===== config.mk =====
export PLATFORM = asap7
export DESIGN_NAME = aes_ct_serializer
export DESIGN_NICKNAME = d
export VERILOG_FILES = /design/src/rtl/aes_ct_serializer.sv
export SDC_FILE = /design/constraint.sdc
export NUM_CORES = 1
export LEC_CHECK = 0
export ABC_AREA = 1
export BUFFER_PORTS_ARGS = -buffer_cell BUFx4_ASAP7_75t_R
export CAP_MARGIN = 30
export CORE_AREA = 2 2 26.6 26.8
export CORNER = TC
export DETAILED_ROUTE_END_ITERATION = 8
export DIE_AREA = 0 0 28.6 28.8
export PLACE_DENSITY_LB_ADDON = 0.12
export SKIP_LAST_GASP = 1
export SYNTH_ARGS = -nofsm -noshare
export SYNTH_HDL_FRONTEND = slang
export SYNTH_SLANG_ARGS = --single-unit

===== constraint.sdc =====
# times in ps, capacitances in fF
create_clock -name clk -period 280 [get_ports clk]
set_input_delay 14 -clock clk [delete_from_list [all_inputs] [get_ports clk]]
set_output_delay 14 -clock clk [all_outputs]
set_load 2 [all_outputs]

===== src/rtl/aes_ct_serializer.sv =====
// aes_ct_serializer: buffers 128-bit ciphertext blocks and streams them MSB-first as W-bit words.
module aes_ct_serializer #(
  parameter int DEPTH = 2,
  parameter int W = 32
) (
  input  logic                       clk,
  input  logic                       rst,
  input  logic                       valid,
  input  logic [127:0]               ct,
  output logic [W-1:0]               out_data,
  output logic                       out_valid,
  input  logic                       out_ready,
  output logic                       out_last,
  output logic [$clog2(DEPTH+1)-1:0] level,
  output logic                       overflow
);
  localparam int N = 128 / W;
  localparam int AW = $clog2(DEPTH);
  localparam int IW = N > 1 ? $clog2(N) : 1;
  localparam int LW = $clog2(DEPTH + 1);
  logic [127:0] mem [DEPTH];
  logic [AW-1:0] wptr, rptr;
  logic [IW-1:0] idx;
  logic [127:0] head;
  logic hs, pop, push;
  // a pop frees its slot in the same cycle, so a full buffer can still accept
  always_comb begin
    out_valid = level != '0;
    hs = out_valid && out_ready;
    pop = hs && idx == IW'(N - 1);
    push = valid && (level < LW'(DEPTH) || pop);
    head = mem[rptr] << (int'(idx) * W);
    out_data = out_valid ? head[127 -: W] : '0;
    out_last = out_valid && idx == IW'(N - 1);
  end
  always_ff @(posedge clk or posedge rst) begin
    if (rst) begin
      wptr <= '0;
      rptr <= '0;
      idx <= '0;
      level <= '0;
      overflow <= 1'b0;
    end else begin
      if (push) wptr <= wptr + 1'b1;
      if (pop) rptr <= rptr + 1'b1;
      if (hs) idx <= pop ? '0 : idx + 1'b1;
      level <= level + LW'(push) - LW'(pop);
      if (valid && !push) overflow <= 1'b1;
    end
  end
  always_ff @(posedge clk) begin
    if (push) mem[wptr] <= ct;
  end
endmodule


== Word-level counts from Yosys, hierarchy flattened ==
Memory sizes are Yosys's and may differ from the RTL's.
Cells that the tools add are included.
Widths: inputs -> output; s select.

* Add/sub/neg operators: 5
* Magnitude comparators: 1
* Equal/unequal tests: 1
* Shift-type cells: 1
* Muxes and demuxes: 4
* Reduce and logical (&&, ||, !) cells: 8

{| class="wikitable"
|+ Operators by type and width
! operator !! count
|-
| $shl 128x7->128 || 1
|-
| $mux 32 || 1
|-
| $logic_and 1x1->1 || 5
|-
| $add 1x1->1 const B || 2
|-
| $add 2x1->2 || 1
|-
| $add 2x1->2 const B || 1
|-
| $eq 2x2->1 const B || 1
|-
| $lt 2x2->1 const B || 1
|-
| $mux 1 || 2
|-
| $mux 2 || 1
|-
| $reduce_bool 2->1 || 1
|-
| $sub 2x1->2 || 1
|-
| $logic_not 1->1 || 1
|-
| $logic_or 1x1->1 || 1
|}

* Bits in registers: 7
* Bits in writable memories: 256
* Bits of input ports: 132
* Output and inout bits: 37
* Logic and storage cells: 26
* Memories kept: 1

{| class="wikitable"
|+ Memories
! name !! words !! bits a word !! read ports !! clocked after Yosys merged registers in !! wr ports !! line !! source
|-
| mem || 2 || 128 || 1 || 0 || 1 || 21 || <nowiki>logic [127:0] mem [DEPTH];</nowiki>
|}

== Logic depth before layout (Yosys ltp) ==
Gate-level depths: netlist of the first run.

* Word-level depth: 7
* Gate-level depth with buffers: 9
* Depth with buffers taken out: 6

== Worst setup path after synthesis of the first run ==
OpenSTA, ideal clock, no wires.

* Path type: flip-flop to flip-flop
* Start point: register level[1]
* End point: memory mem[0][95]
* Library setup time: 20.6 ps
* Arrival time: 251.3 ps
* Slack: 8.1 ps
* Cell stages (with the launch flop): 10
* Path buffers: 4
* Cells stage by stage: DFFASRHQNx1 > BUFx3 > NAND2x2 > NAND3x1 > AOI21x1 > BUFx3 > BUFx6f > BUFx4f > NAND3x1 > NAND2x1

* Longest elaborated chain between the ends: 7
* Elaborated cells between the ends (all ways): 8
* Classes of those cells: 1 x order compare; 2 x mux; 5 x reduce/logical

{| class="wikitable"
|+ Ends and longest elaborated chain
! what !! line !! source
|-
| from (decl) || 14 || <nowiki>output logic [$clog2(DEPTH+1)-1:0] level,</nowiki>
|-
| from (signal assigned) || 47 || <nowiki>level <= level + LW'(push) - LW'(pop);</nowiki>
|-
| $reduce_bool 2->1 || 28 || <nowiki>out_valid = level != '0;</nowiki>
|-
| $logic_and 1x1->1 || 29 || <nowiki>hs = out_valid && out_ready;</nowiki>
|-
| $logic_and 1x1->1 || 30 || <nowiki>pop = hs && idx == IW'(N - 1);</nowiki>
|-
| $logic_or 1x1->1 * || 31 || <nowiki>push = valid && (level < LW'(DEPTH) || pop);</nowiki>
|-
| $logic_and 1x1->1 * || 31 ||
|-
| $mux 1 * || 52 || <nowiki>if (push) mem[wptr] <= ct;</nowiki>
|-
| $mux 1 (implied by the code) * || 52 ||
|-
| to (decl) || 21 ||
|}

Every way passes the cells marked *; elsewhere a longest branch is shown, timed or not.

== Final worst setup path of the first run ==
* Start point: register rptr
* End point: output out_data[5]

* Longest elaborated chain between the ends: 3

{| class="wikitable"
|+ Ends and longest elaborated chain
! what !! line !! source
|-
| from (decl) || 22 || <nowiki>logic [AW-1:0] wptr, rptr;</nowiki>
|-
| from (signal assigned) || 45 || <nowiki>if (pop) rptr <= rptr + 1'b1;</nowiki>
|-
| $mem_v2 2x128 || - ||
|-
| $shl 128x7->128 || 32 || <nowiki>head = mem[rptr] << (int'(idx) * W);</nowiki>
|-
| $mux 32 || 33 || <nowiki>out_data = out_valid ? head[127 -: W] : '0;</nowiki>
|-
| to (decl) || 10 || <nowiki>output logic [W-1:0] out_data,</nowiki>
|}

No other way between the ends.

==> out/results.md, run 1 <==
| Item | Value | Unit |
|:---|:---|:---|
| Outcome | finished, violations left | - |
| Failing checks | negative setup slack | - |
| Worst r2r path cells | 12 | - |
| Cell leakage power | 296.5 | nW |
| PnR worst setup slack | -90.61 | ps |
| Via count of the first global-routing pass | 17,099 | - |
| Buffers from clock root to sink, at most | 3 | - |
| Maximum number of pins on one net before global-route repair | 58 | - |
| Levels on crit path | 7 | - |
| Endpoint of the worst-slack reg-to-reg timing path | mem[0][30] | - |
| Worst clock skew | 6.961 | ps |
| Overall routing resource usage | 0.09743 | - |
| Antenna cell count | 0 | - |
| Syn_area_per_cell | 0.1281 | um^2 |
| Detailed-route DRC error count | 0 | - |
| Routed wirelength normalized by instance count | 2.617 | um |
| Initial DRC Count | 269 | - |
| # H-tree levels | 1 | - |
| Required time at the worst-slack endpoint | 266 | ps |
| Routed via count divided by cell count | 6.934 | - |
| Post-synthesis sequential area ratio | 0.3224 | - |
| Setup repair after global routing missed its margin | yes | - |
| Clock edge transition at the registers on the reported setup and hold paths | 16 | ps |
| Area inside the core boundary | 602.4 | um^2 |
| Max-slew headroom at the worst pin | 0.4309 | - |
| CP peak stage delay | 73 | ps |
| Share of the synthesized area in the top cell type | 0.3114 | - |
| Crit path max-delay cell type | DFFASRHQNx1_ASAP7_75t_R | - |
| Total Neg Setup Slack | -11,659 | ps |
| Most repeated library cell on the critical path | OAI21x1_ASAP7_75t_R | - |
| Synthesis-to-finish area growth | 39.96 | % |
| Type of the most critical hold path | primary input to asynchronous set/reset pin | - |
| Final core occ | 0.5571 | - |
| Max rail drop VDD | 10.03 | mV |
| Post-synthesis cell type with the largest combined area | DFFHQNx1_ASAP7_75t_R | - |
| Filler-free cell count of the finished design | 2,680 | - |
| First element of the critical path | rptr | - |
| Initial cell density of the core | 0.3980 | - |
| R2R Setup Slk | -54 | ps |
| Placed cell count | 2,150 | - |
| TritonCTS Sinks | 263 | - |
| Critical Path Start Type | flip-flop | - |
| Critical path, cell by cell | BUFx6f, BUFx10, NOR2x1, OAI21x1, OAI21x1, AOI21x1, BUFx4f | - |
| DRT antenna net count | 0 | - |
| Total power | 9.591 | mW |
| Max Clock Freq | 2.698 | GHz |
| Routability congestion estimate | 0.5636 | - |
| Post-synthesis sequential element count | 263 | - |
| Capture point of the worst path | out_data[5] | - |
| Number of unique standard cell types used by synthesis | 22 | - |
| Number of hold violations in the final report | 0 | - |
| Worst slew pin tran | 182.1 | ps |
| Total CTS buffers | 18 | - |
| Floorplan die width | 28.60 | um |
| Final critical delay including setup and external delays | 370.6 | ps |
| Post-Syn Area | 239.8 | um^2 |
| Synth warnings | 1 | - |
| I/O pin total | 169 | - |
| TritonCTS clock tree | done | - |
| Total vias in the final route | 18,583 | - |
| Final Cycle Share | 1.324 | - |
| Proportion of layout cells with a drive suffix above 1 | 0.3759 | - |
| Arrival time at the worst endpoint | 357 | ps |
| Tightest hold margin | 5.175 | ps |
| Largest fanout on the critical path | 25 | - |
| Global-route wire length before repair | 10,140 | um |
| Clock root buffer | BUFx8_ASAP7_75t_R | - |
| Total grt overflow | 0 | - |
| Wire length reported by the detailed router | 7013 | um |
| Launch point of the worst reg-to-reg path | level[1] | - |
| Crit Path Category | flip-flop to output port | - |
| Final number of setup-violating endpoints | 291 | - |
| Biggest area contributors in the synthesized netlist | DFFHQNx1_ASAP7_75t_R (31%), NAND3x1_ASAP7_75t_R (17%), OAI21x1_ASAP7_75t_R (16%) | - |
| Clock insertion delay at the later pin of the skew report | 88 | ps |
| Count of maximum capacitance violations | 0 | - |
| Kind of cell with the highest combined delay on the critical path | buffers and inverters | - |
| Floorplan die area | 823.7 | um^2 |
| Detailed Routing Iterations Pass 1 | 4 | - |
| Total power divided by cell area | 28,580 | nW/um^2 |
| Buffering stage count on the worst path with inverters included | 3 | - |
| Number of port buffers | 168 | - |
| Height of the die | 28.80 | um |
| Final nets | 2,619 | - |
| Rows | 91 | - |
| Half-perimeter wire length after detailed placement | 4352 | um |
| Crit. End Element | output port | - |
| Max Slew Vio Count | 0 | - |
| Cells after Synth | 1,872 | - |
==> cell families after synthesis <==
group	synth area share
flops	0.3224
compound gates	0.2594
simple gates	0.3037
xor+xnor	0.002676
buf+inv	0.1117
other cells	0.0001824
==> worst register-to-register path, stage by stage (launching register included) <==
cell and delay [ps]:
DFFASRHQNx1_ASAP7_75t_R 69, NAND2x2_ASAP7_75t_R 34, BUFx3_ASAP7_75t_R 28, BUFx6f_ASAP7_75t_R 18
NAND2x2_ASAP7_75t_R 9, OAI21x1_ASAP7_75t_R 20, NAND2x2_ASAP7_75t_R 15, BUFx6f_ASAP7_75t_R 24
BUFx12f_ASAP7_75t_R 31, BUFx12f_ASAP7_75t_R 27, BUFx12f_ASAP7_75t_R 18, OAI21x1_ASAP7_75t_R 18
NAND2x1_ASAP7_75t_R 12
==> how the worst min path moves through the flow <==
stage,to,start,cells after the start,slack [ps]
2_1_floorplan,idx[0],rst,1,8
3_3_place_gp,level[0],rst,2,38
3_5_place_dp,level[0],rst,2,39
4_1_cts,mem[0][25],ct[25],5,0.01
5_1_grt,idx[1],rst,6,2
6_report,level[0],rst,6,5
==> cell usage in the layout (no fill, tap or decap) <==
master	instances
BUFx12f_ASAP7_75t_R	93
BUFx4_ASAP7_75t_R	149
AND2x2_ASAP7_75t_R	27
AOI21x1_ASAP7_75t_R	36
BUFx2_ASAP7_75t_R	397
NAND2x1_ASAP7_75t_R	256
BUFx3_ASAP7_75t_R	27
BUFx4f_ASAP7_75t_R	24
INVx1_ASAP7_75t_R	263
NAND3x1_ASAP7_75t_R	195
BUFx6f_ASAP7_75t_R	50
DFFHQNx1_ASAP7_75t_R	256
OAI21x1_ASAP7_75t_R	325
DFFASRHQNx1_ASAP7_75t_R	7
INVx8_ASAP7_75t_R	1
AO21x1_ASAP7_75t_R	127
CKINVDCx16_ASAP7_75t_R	1
BUFx8_ASAP7_75t_R	4
BUFx16f_ASAP7_75t_R	28
NOR2x2_ASAP7_75t_R	10
NAND3x2_ASAP7_75t_R	63
XOR2x2_ASAP7_75t_R	4
OA21x2_ASAP7_75t_R	33
INVx3_ASAP7_75t_R	3
INVx4_ASAP7_75t_R	2
TIEHIx1_ASAP7_75t_R	7
AOI211x1_ASAP7_75t_R	32
BUFx24_ASAP7_75t_R	8
NAND2x2_ASAP7_75t_R	3
BUFx10_ASAP7_75t_R	5
NOR2x1_ASAP7_75t_R	55
AND2x4_ASAP7_75t_R	7
==> metrics by stage <==
stage	instance area (um^2)	worst slack, ps
global placement	260.8	-9.429
global route	335.6	-98.86
detailed placement	260.8	-11.29
CTS	319.0	-85.28
floorplan	240.0	8.126
finish	335.6	-90.61
==> state kept, by name, summed over array words and instances, names as in the netlist <==
signal,flops
level,2
wptr,1
overflow,1
rptr,1
idx,2
mem,256
==> cell type report <==
cell class | count | area (um^2)
clock buffer | 28 | 7.028
fill | 3008 | 266.8
timing repair buffer | 757 | 88.18
multi-input combinational | 1173 | 145.0
tie | 7 | 0.3062
inverter | 267 | 11.90
sequential | 263 | 77.30
tap | 182 | 5.307
clock inverter | 3 | 0.5832
==> metal layers <==
| layer | up-vias | GRT usage | wire length (um) |
|---|---|---|---|
| M1 | 7197 | - | - |
| M2 | 10451 | 0.2386 | 2874 |
| M3 | 805 | 0.1960 | 3449 |
| M4 | 130 | 0.02147 | 506 |
| M5 | 0 | 0.01535 | 182 |
| M6 | 0 | 0 | 0 |
| M7 | - | 0 | 0 |
==> power breakdown <==
part / internal, mW / switching [mW] / total (mW)
Sequential: 2.10 / 0.262 / 2.37
Combinational: 2.70 / 3.56 / 6.26
Clock: 0.530 / 0.441 / 0.970
==> synthesized netlist by cell type <==
| cell type | number |
|---|---|
| OAI21x1_ASAP7_75t_R | 325 |
| INVx1_ASAP7_75t_R | 266 |
| NAND3x1_ASAP7_75t_R | 258 |
| NAND2x1_ASAP7_75t_R | 257 |
| DFFHQNx1_ASAP7_75t_R | 256 |
| AO21x1_ASAP7_75t_R | 127 |
| BUFx2_ASAP7_75t_R | 95 |
| NOR2x1_ASAP7_75t_R | 65 |
| AOI21x1_ASAP7_75t_R | 36 |
| AND2x2_ASAP7_75t_R | 34 |
| OA21x2_ASAP7_75t_R | 33 |
| AOI211x1_ASAP7_75t_R | 32 |
| BUFx3_ASAP7_75t_R | 25 |
| BUFx4f_ASAP7_75t_R | 23 |
| BUFx6f_ASAP7_75t_R | 16 |
| BUFx4_ASAP7_75t_R | 7 |
| DFFASRHQNx1_ASAP7_75t_R | 7 |
| XOR2x2_ASAP7_75t_R | 4 |
| BUFx5_ASAP7_75t_R | 2 |
| NAND2x2_ASAP7_75t_R | 2 |
| INVx2_ASAP7_75t_R | 1 |
| TIEHIx1_ASAP7_75t_R | 1 |
==> repair_timing <==
| item | 4_1_cts | 5_1_grt |
|---|---|---|
| setup buffers | 36 | 23 |
| cloned | 43 | 24 |
| pin swaps | 108 | 173 |
| hold buffers | 392 | 1 |
| resized for setup | 201 | 210 |
| setup endpoints to repair | 166 | 292 |
| endpoints found under the hold margin | 269 | 1 |
Note: power is estimated with default switching activity, not from simulation.
==> run 2, diff against run 1 <==
--- a/config.mk
+++ b/config.mk
@@ -10,9 +10,11 @@
 export CAP_MARGIN = 30
 export CORE_AREA = 2 2 26.6 26.8
 export CORNER = TC
+export CTS_BUF_LIST = BUFx4_ASAP7_75t_R
 export DETAILED_ROUTE_END_ITERATION = 8
 export DIE_AREA = 0 0 28.6 28.8
 export PLACE_DENSITY_LB_ADDON = 0.12
+export SKIP_CTS_REPAIR_TIMING = 1
 export SKIP_LAST_GASP = 1
 export SYNTH_ARGS = -nofsm -noshare
 export SYNTH_HDL_FRONTEND = slang
==> run 2 against run 1 <==
The run ends with negative hold slack, negative setup slack unresolved. Count of clock-buffer cells in the layout rose by 43. Non-clock buffer count up 70. Power fell by 3.5%. Critical endpoint is now out_data[12]. Die area unchanged. Clock power decreased by 7.8%. Final cell count grew 4.5%. Largest cell class unchanged. Fmax is 3.8% lower. Register-to-register slack improved by 17 ps. Utilization fell by 1.7 points.
==> out/results.md, run 2 (same netlist as run 1, synthesis figures left out) <==
| Item | Value | Unit | Change |
|:---|:---|:---|:---|
| Maximum number of pins on one net before global-route repair | 58 | - | unchanged |
| # H-tree levels | 2 | - | +1 |
| Critical path, cell by cell | BUFx6f, BUFx6f, BUFx12f, BUFx12f, AO21x1, OA21x2, AOI21x1, BUFx4f | - |  |
| Clock root buffer | BUFx4_ASAP7_75t_R | - |  |
| Worst Setup Slack post-DPL | -11.29 | ps | unchanged |
| Number of port buffers | 168 | - | unchanged |
| Most common library cell in the layout ignoring fill and taps | BUFx2_ASAP7_75t_R | - |  |
| Area inside the core boundary | 602.4 | um^2 | unchanged |
| Placed cell count | 2,150 | - | unchanged |
| Final Cycle Share | 1.376 | - | +0.05222 |
| Max Slew Vio Count | 0 | - | unchanged |
| Setup repair after global routing missed its margin | yes | - |  |
| Synthesis-to-finish area growth | 35.65 | % |  |
| M4 Routed Length | 550 | um | +8.7% |
| Crit. End Element | output port | - |  |
| Global-route wire length before repair | 9015 | um | -11% |
| Number of hold violations in the final report | 42 | - | +42 |
| Total vias in the final route | 19,070 | - | +2.6% |
| Tightest hold margin | -49.26 | ps | -54.44 ps |
| Proportion of layout cells with a drive suffix above 1 | 0.3792 | - | +0.003252 |
| Largest fanout on the critical path | 10 | - | -60% |
| Total Neg Setup Slack | -8926 | ps | +2733 ps |
| Critical Path Start Type | flip-flop | - |  |
| Height of the die | 28.80 | um | unchanged |
| Total power divided by cell area | 28,470 | nW/um^2 | -0.39% |
| Crit Path Category | flip-flop to output port | - |  |
| Wire length reported by the detailed router | 7001 | um | -0.17% |
| Clock insertion delay at the later pin of the skew report | 102 | ps | +14 ps |
| Max Clock Freq | 2.596 | GHz | -3.8% |
| Worst clock skew | 6.469 | ps | -0.4928 ps |
| Final nets | 2,721 | - | +3.9% |
| Via count of the first global-routing pass | 14,966 | - | -12% |
| CP peak stage delay | 74 | ps | about the same |
| Initial cell density of the core | 0.3980 | - | unchanged |
| Routed via count divided by cell count | 6.808 | - | -1.8% |
| Initial DRC Count | 233 | - | -13% |
| Leading cell types in the layout, fill and taps excluded | BUFx2_ASAP7_75t_R (470), OAI21x1_ASAP7_75t_R (325), INVx1_ASAP7_75t_R (262), NAND2x1_ASAP7_75t_R (257) | - |  |
| M2 Routed Length | 2893 | um | +0.66% |
| Detailed Routing Iterations Pass 1 | 6 | - | +2 |
| Count of maximum capacitance violations | 0 | - | unchanged |
| Crit path max-delay cell type | DFFASRHQNx1_ASAP7_75t_R | - |  |
| Required time at the worst-slack endpoint | 266 | ps | about the same |
| Failing checks | negative hold slack, negative setup slack | - |  |
| Routability congestion estimate | 0.5636 | - | unchanged |
| Clock edge transition at the registers on the reported setup and hold paths | 19 | ps | +3 ps |
| Floorplan die width | 28.60 | um | unchanged |
| Antenna cell count | 0 | - | unchanged |
| Max rail drop VDD | 8.945 | mV | -11% |
| Detailed-route DRC error count | 0 | - | unchanged |
| Length of routed M3 wiring | 3347 | um | -3.0% |
| Final critical delay including setup and external delays | 385.2 | ps | +14.62 ps |
| Final number of setup-violating endpoints | 289 | - | -0.69% |
| Largest regs | mem (256), idx (2), level (2) | - |  |
| Total CTS buffers | 50 | - | +32 |
| Buffers from clock root to sink, at most | 3 | - | unchanged |
| Hold Crit Depth | 3 | - |  |
| Max-slew headroom at the worst pin | 0.5768 | - | +0.1459 |
| TritonCTS clock tree | done | - |  |
| Routed wirelength normalized by instance count | 2.499 | um | -4.5% |
| I/O pin total | 169 | - | unchanged |
| Half-perimeter wire length after detailed placement | 4352 | um | unchanged |
| Cell leakage power | 273.1 | nW | -7.9% |
| DRT antenna net count | 0 | - | unchanged |
| Overall routing resource usage | 0.08768 | - | -0.009753 |
| Rows | 91 | - | unchanged |
| Worst r2r path cells | 10 | - | -2 |
| PnR worst setup slack | -105.2 | ps | -14.62 ps |
| TritonCTS Sinks | 263 | - | unchanged |
| Outcome | finished, violations left | - |  |
| Register with the most flip-flops | mem | - |  |
| Largest register FFs | 256 | - | unchanged |
| Total grt overflow | 0 | - | unchanged |
| Type of the most critical hold path | primary input to flip-flop | - |  |
| Worst slew pin tran | 135.4 | ps | -46.68 ps |
| Floorplan die area | 823.7 | um^2 | unchanged |
| Arrival time at the worst endpoint | 371 | ps | +15 ps |
| Filler-free cell count of the finished design | 2,801 | - | +4.5% |
## run 2: cell count changes in the layout (fill, tap and decap cells not counted), moves of 17 or more
cell / before / now
NAND3x1_ASAP7_75t_R: 195 / 256
NAND3x2_ASAP7_75t_R: 63 / 2
AND2x2_ASAP7_75t_R: 27 / 7
BUFx3_ASAP7_75t_R: 27 / 64
BUFx4_ASAP7_75t_R: 149 / 210
BUFx2_ASAP7_75t_R: 397 / 470
BUFx12f_ASAP7_75t_R: 93 / 43
BUFx4f_ASAP7_75t_R: 24 / 41
AND2x4_ASAP7_75t_R: 7 / 27
## run 2: cell type report
cell class	count	area, um^2
clock buffer	71	7.246
clock inverter	11	0.6415
fill	3129	277.1
inverter	267	11.91
multi-input combinational	1173	137.7
sequential	263	77.30
tap	182	5.307
tie	7	0.3062
timing repair buffer	827	84.81
## run 2: critical path: cells and delay by family (launching register included)
kind | cells | cell delay (ps)
AO/OA/AOI/OAI | 3 | 66
buffers and inverters | 5 | 121
flip-flops | 1 | 74
## run 2: final timing paths
kind | from | to | slack (ps)
worst min register to register | overflow | overflow | 58
worst max-delay path | rptr | out_data[12] | -105
max in group asynchronous | rst | overflow | 235
min in group asynchronous | rst | wptr | 24
worst min-delay path | ct[45] | mem[0][45] | -49
worst max register to register | level[1] | mem[0][42] | -37
## run 2: where the power goes
group	switching [mW]	internal (mW)
sequential	0.271	2.10
clock	0.438	0.457
combinational	3.41	2.59
total	4.12	5.14
## run 2: per-stage QoR
stage	area, um^2	utilization	power (mW)
global placement	260.8	0.4330	7.430
finish	325.2	0.5399	9.260
CTS	268.7	0.4461	8.324
detailed placement	260.8	0.4330	7.452
floorplan	240.0	-	6.409
global route	325.2	0.5399	9.604
## run 2: per-layer routing
layer | track usage | part of all wire
M2 | 0.2118 | 0.41
M3 | 0.1689 | 0.48
M4 | 0.02720 | 0.079
M7 | 0 | 0
M5 | 0.01900 | 0.030
M6 | 0 | 0
==> run 3, diff against run 2 <==
==> constraint.sdc (replaced) <==
# times in ps, capacitances in fF
create_clock -name clk -period 280 [get_ports clk]
set_input_delay 0 -clock clk [delete_from_list [all_inputs] [get_ports clk]]
set_output_delay 0 -clock clk [all_outputs]
set_load 2 [all_outputs]
==> run 3 against run 2 <==
The flow still finishes with violations (negative hold slack, negative setup slack). First-iteration DRC count is 4.3% higher. Worst hold slack worse by 15 ps. Fmax is 4.5% higher. Clock skew is 1.6 ps lower. Sequential power hardly changed. Utilization is 1.5 points lower. Global-route usage is 0.054 points higher. Sequential share of layout area is 0.70 points higher. Combinational power is 5.3% lower. Clock power is 2.5% lower. Power is 3.7% lower. Design area is 2.9% lower. Largest cell class unchanged.
==> out/results.md, run 3 (same netlist as run 1, synthesis figures left out) <==
| Item | Value | Unit | Change |
|:---|:---|:---|:---|
| # H-tree levels | 2 | - | unchanged |
| Final core occ | 0.5244 | - | -0.01549 |
| Total power divided by cell area | 28,220 | nW/um^2 | -0.89% |
| Clock insertion delay at the later pin of the skew report | 100 | ps | -2 ps |
| Largest fanout on the critical path | 19 | - | +9 |
| Clk network pwr share | 0.098 | - | about the same |
| Routability congestion estimate | 0.5691 | - | +0.98% |
| Via count of the first global-routing pass | 14,895 | - | -0.47% |
| Most common library cell in the layout ignoring fill and taps | BUFx2_ASAP7_75t_R | - |  |
| Max Slew Vio Count | 0 | - | unchanged |
| Count of maximum capacitance violations | 0 | - | unchanged |
| Kind of cell with the highest combined delay on the critical path | buffers and inverters | - |  |
| Crit. End Element | output port | - |  |
| Floorplan die area | 823.7 | um^2 | unchanged |
| Detailed-route DRC error count | 0 | - | unchanged |
| Register with the most flip-flops | mem | - |  |
| Final Cycle Share | 1.317 | - | -0.05902 |
| Switching share of power | 0.4495 | - | +0.004739 |
| Endpoint of the worst-slack reg-to-reg timing path | mem[1][24] | - |  |
| Filler-free cell count of the finished design | 2,758 | - | -1.5% |
| Required time at the worst-slack endpoint | 280 | ps | +14 ps |
| Total CTS buffers | 50 | - | unchanged |
| Rows | 91 | - | unchanged |
| Worst r2r path cells | 10 | - | unchanged |
| First element of the critical path | rptr | - |  |
| PnR worst setup slack | -88.71 | ps | +16.53 ps |
| Synthesis-to-finish area growth | 31.76 | % |  |
| Buffers from clock root to sink, at most | 3 | - | unchanged |
| Max rail drop VDD | 10.28 | mV | +15% |
| Initial cell density of the core | 0.3980 | - | unchanged |
| Cell leakage power | 256.4 | nW | -6.1% |
| R2R Setup Slk | -45 | ps | -8 ps |
| M2 Routed Length | 2790 | um | -3.6% |
| Worst slew pin tran | 173.3 | ps | +37.83 ps |
| M4 Routed Length | 534 | um | -2.9% |
| Worst clock skew | 4.902 | ps | -1.566 ps |
| Maximum number of pins on one net before global-route repair | 54 | - | -6.9% |
| Overall routing resource usage | 0.08822 | - | +0.0005388 |
| Largest regs | mem (256), idx (2), level (2) | - |  |
| Type of the most critical hold path | primary input to flip-flop | - |  |
| Min-delay src | ct[49] | - |  |
| Total vias in the final route | 18,672 | - | -2.1% |
| Routed wirelength normalized by instance count | 2.453 | um | -1.9% |
| Final nets | 2,683 | - | -1.4% |
| Failing checks | negative hold slack, negative setup slack | - |  |
| Endpoint with the worst hold slack | mem[0][49] | - |  |
| Global-route wire length before repair | 9061 | um | +0.51% |
| Total grt overflow | 0 | - | unchanged |
| Leading cell types in the layout, fill and taps excluded | BUFx2_ASAP7_75t_R (462), OAI21x1_ASAP7_75t_R (325), INVx1_ASAP7_75t_R (262), NAND2x1_ASAP7_75t_R (256), DFFHQNx1_ASAP7_75t_R (256) | - |  |
| Initial DRC Count | 243 | - | +4.3% |
| Fraction of power consumed by combinational cells | 0.637 | - | -0.010 |
| DRT antenna net count | 0 | - | unchanged |
| Part of the total power dissipated in sequential elements | 0.265 | - | +0.009 |
| Height of the die | 28.80 | um | unchanged |
| TritonCTS clock tree | done | - |  |
| Reported net switching power | 4.008 | mW | -2.7% |
| Max Clock Freq | 2.712 | GHz | +4.5% |
| Setup repair after global routing missed its margin | yes | - |  |
| I/O pin total | 169 | - | unchanged |
| Number of hold violations in the final report | 94 | - | +120% |
| Detailed Routing Iterations Pass 1 | 6 | - | unchanged |
| Critical path, cell by cell | BUFx6f, BUFx3, BUFx16f, BUFx12f, AO21x1, OA21x2, AOI21x1, BUFx4 | - |  |
| Hold Crit Depth | 3 | - | unchanged |
| Tightest hold margin | -63.96 | ps | -14.69 ps |
| Final critical delay including setup and external delays | 368.7 | ps | -16.53 ps |
| Number of port buffers | 168 | - | unchanged |
| Antenna cell count | 0 | - | unchanged |
| Largest register FFs | 256 | - | unchanged |
| Crit path max-delay cell type | DFFASRHQNx1_ASAP7_75t_R | - |  |
| Routed via count divided by cell count | 6.770 | - | -0.56% |
| Critical Path Start Type | flip-flop | - |  |
| Crit Path Category | flip-flop to output port | - |  |
| Length of routed M3 wiring | 3252 | um | -2.8% |
| Levels on crit path | 8 | - | unchanged |
| Final number of setup-violating endpoints | 290 | - | +0.35% |
| Buffering stage count on the worst path with inverters included | 5 | - | unchanged |
| Wire length reported by the detailed router | 6765 | um | -3.4% |
| Design internal power | 4.907 | mW | -4.6% |
| Outcome | finished, violations left | - |  |
| Clock edge transition at the registers on the reported setup and hold paths | 19 | ps | about the same |
| Proportion of layout cells with a drive suffix above 1 | 0.3688 | - | -0.01036 |
| Half-perimeter wire length after detailed placement | 4383 | um | +0.70% |
| Clock root buffer | BUFx4_ASAP7_75t_R | - |  |
| CP peak stage delay | 68 | ps | -5 ps |
| TritonCTS Sinks | 263 | - | unchanged |
| Placed cell count | 2,160 | - | +0.47% |
| Launch point of the worst reg-to-reg path | level[1] | - |  |
| Floorplan die width | 28.60 | um | unchanged |
| Area inside the core boundary | 602.4 | um^2 | unchanged |
| Arrival time at the worst endpoint | 369 | ps | -3 ps |
| Max-slew headroom at the worst pin | 0.4585 | - | -0.1182 |
-- run 3: cell count changes in the layout (fill, tap and decap cells not counted), moves of 5 or more --
cell                 before  now
BUFx16f_ASAP7_75t_R      12    6
BUFx4f_ASAP7_75t_R       41   21
BUFx12f_ASAP7_75t_R      43   23
BUFx24_ASAP7_75t_R        7    2
AND2x2_ASAP7_75t_R        7   17
BUFx4_ASAP7_75t_R       210  226
BUFx10_ASAP7_75t_R        5   14
AND2x4_ASAP7_75t_R       27   17
BUFx2_ASAP7_75t_R       470  462
BUFx3_ASAP7_75t_R        64   52
-- run 3: worst reg2reg max path: stages (launching register included) --
cell and delay, ps:
DFFASRHQNx1_ASAP7_75t_R 72, NAND2x2_ASAP7_75t_R 22, BUFx3_ASAP7_75t_R 25, BUFx6f_ASAP7_75t_R 19, NAND2x2_ASAP7_75t_R 13, OAI21x1_ASAP7_75t_R 16, NAND2x2_ASAP7_75t_R 36, BUFx2_ASAP7_75t_R 46
BUFx3_ASAP7_75t_R 33, OAI21x1_ASAP7_75t_R 14, NAND2x1_ASAP7_75t_R 17
-- run 3: worst max-delay path by stage --
| stage | end |
|---|---|
| 6_report | out_data[6] |
| 5_1_grt | out_data[6] |
| 4_1_cts | out_data[13] |
| 3_5_place_dp | mem[1][12] |
| 3_3_place_gp | mem[1][18] |
| 2_1_floorplan | mem[0][95] |
-- run 3: cell type report --
cell class	count	area, um^2
fillers	3176	286.5
clock inverters	7	0.4082
tie cells	7	0.3062
well taps	182	5.307
multi-input cells	1173	137.3
inverters	267	11.87
repair buffers	789	76.22
flip-flops and latches	263	77.30
clock buffers	70	7.144
-- run 3: metrics by stage --
step | hold slack, ps | setup TNS (ps) | total power, mW | area, um^2 | worst slack [ps]
after CTS | -89.13 | -3460 | 8.350 | 269.2 | -114.4
after detailed placement | 23.82 | -12.89 | 7.499 | 261.6 | -2.218
after global placement | 23.77 | -0.1237 | 7.479 | 261.6 | -0.1237
after floorplan | -6.420 | 0 | 6.409 | 240.0 | 8.126
after global routing | -74.03 | -14097 | 9.261 | 315.9 | -106.5
final | -63.96 | -11723 | 8.915 | 315.9 | -88.71
-- run 3: per-layer routing --
metal	vias up	track usage	share of wire
M1	7392	-	-
M2	10322	0.2134	0.41
M3	787	0.1679	0.48
M4	171	0.02688	0.079
M5	0	0.02216	0.028
M6	0	0	0
M7	-	0	0
-- run 3: power groups by stage --
| stage | Combinational [mW] | Clock (mW) | Sequential [mW] |
|---|---|---|---|
| CTS | 5.11 | 0.882 | 2.36 |
| global route | 5.94 | 0.928 | 2.39 |
| detailed placement | 5.10 | 0 | 2.40 |
| finish | 5.68 | 0.872 | 2.36 |
| floorplan | 4.04 | 0 | 2.37 |
| global placement | 5.08 | 0 | 2.40 |
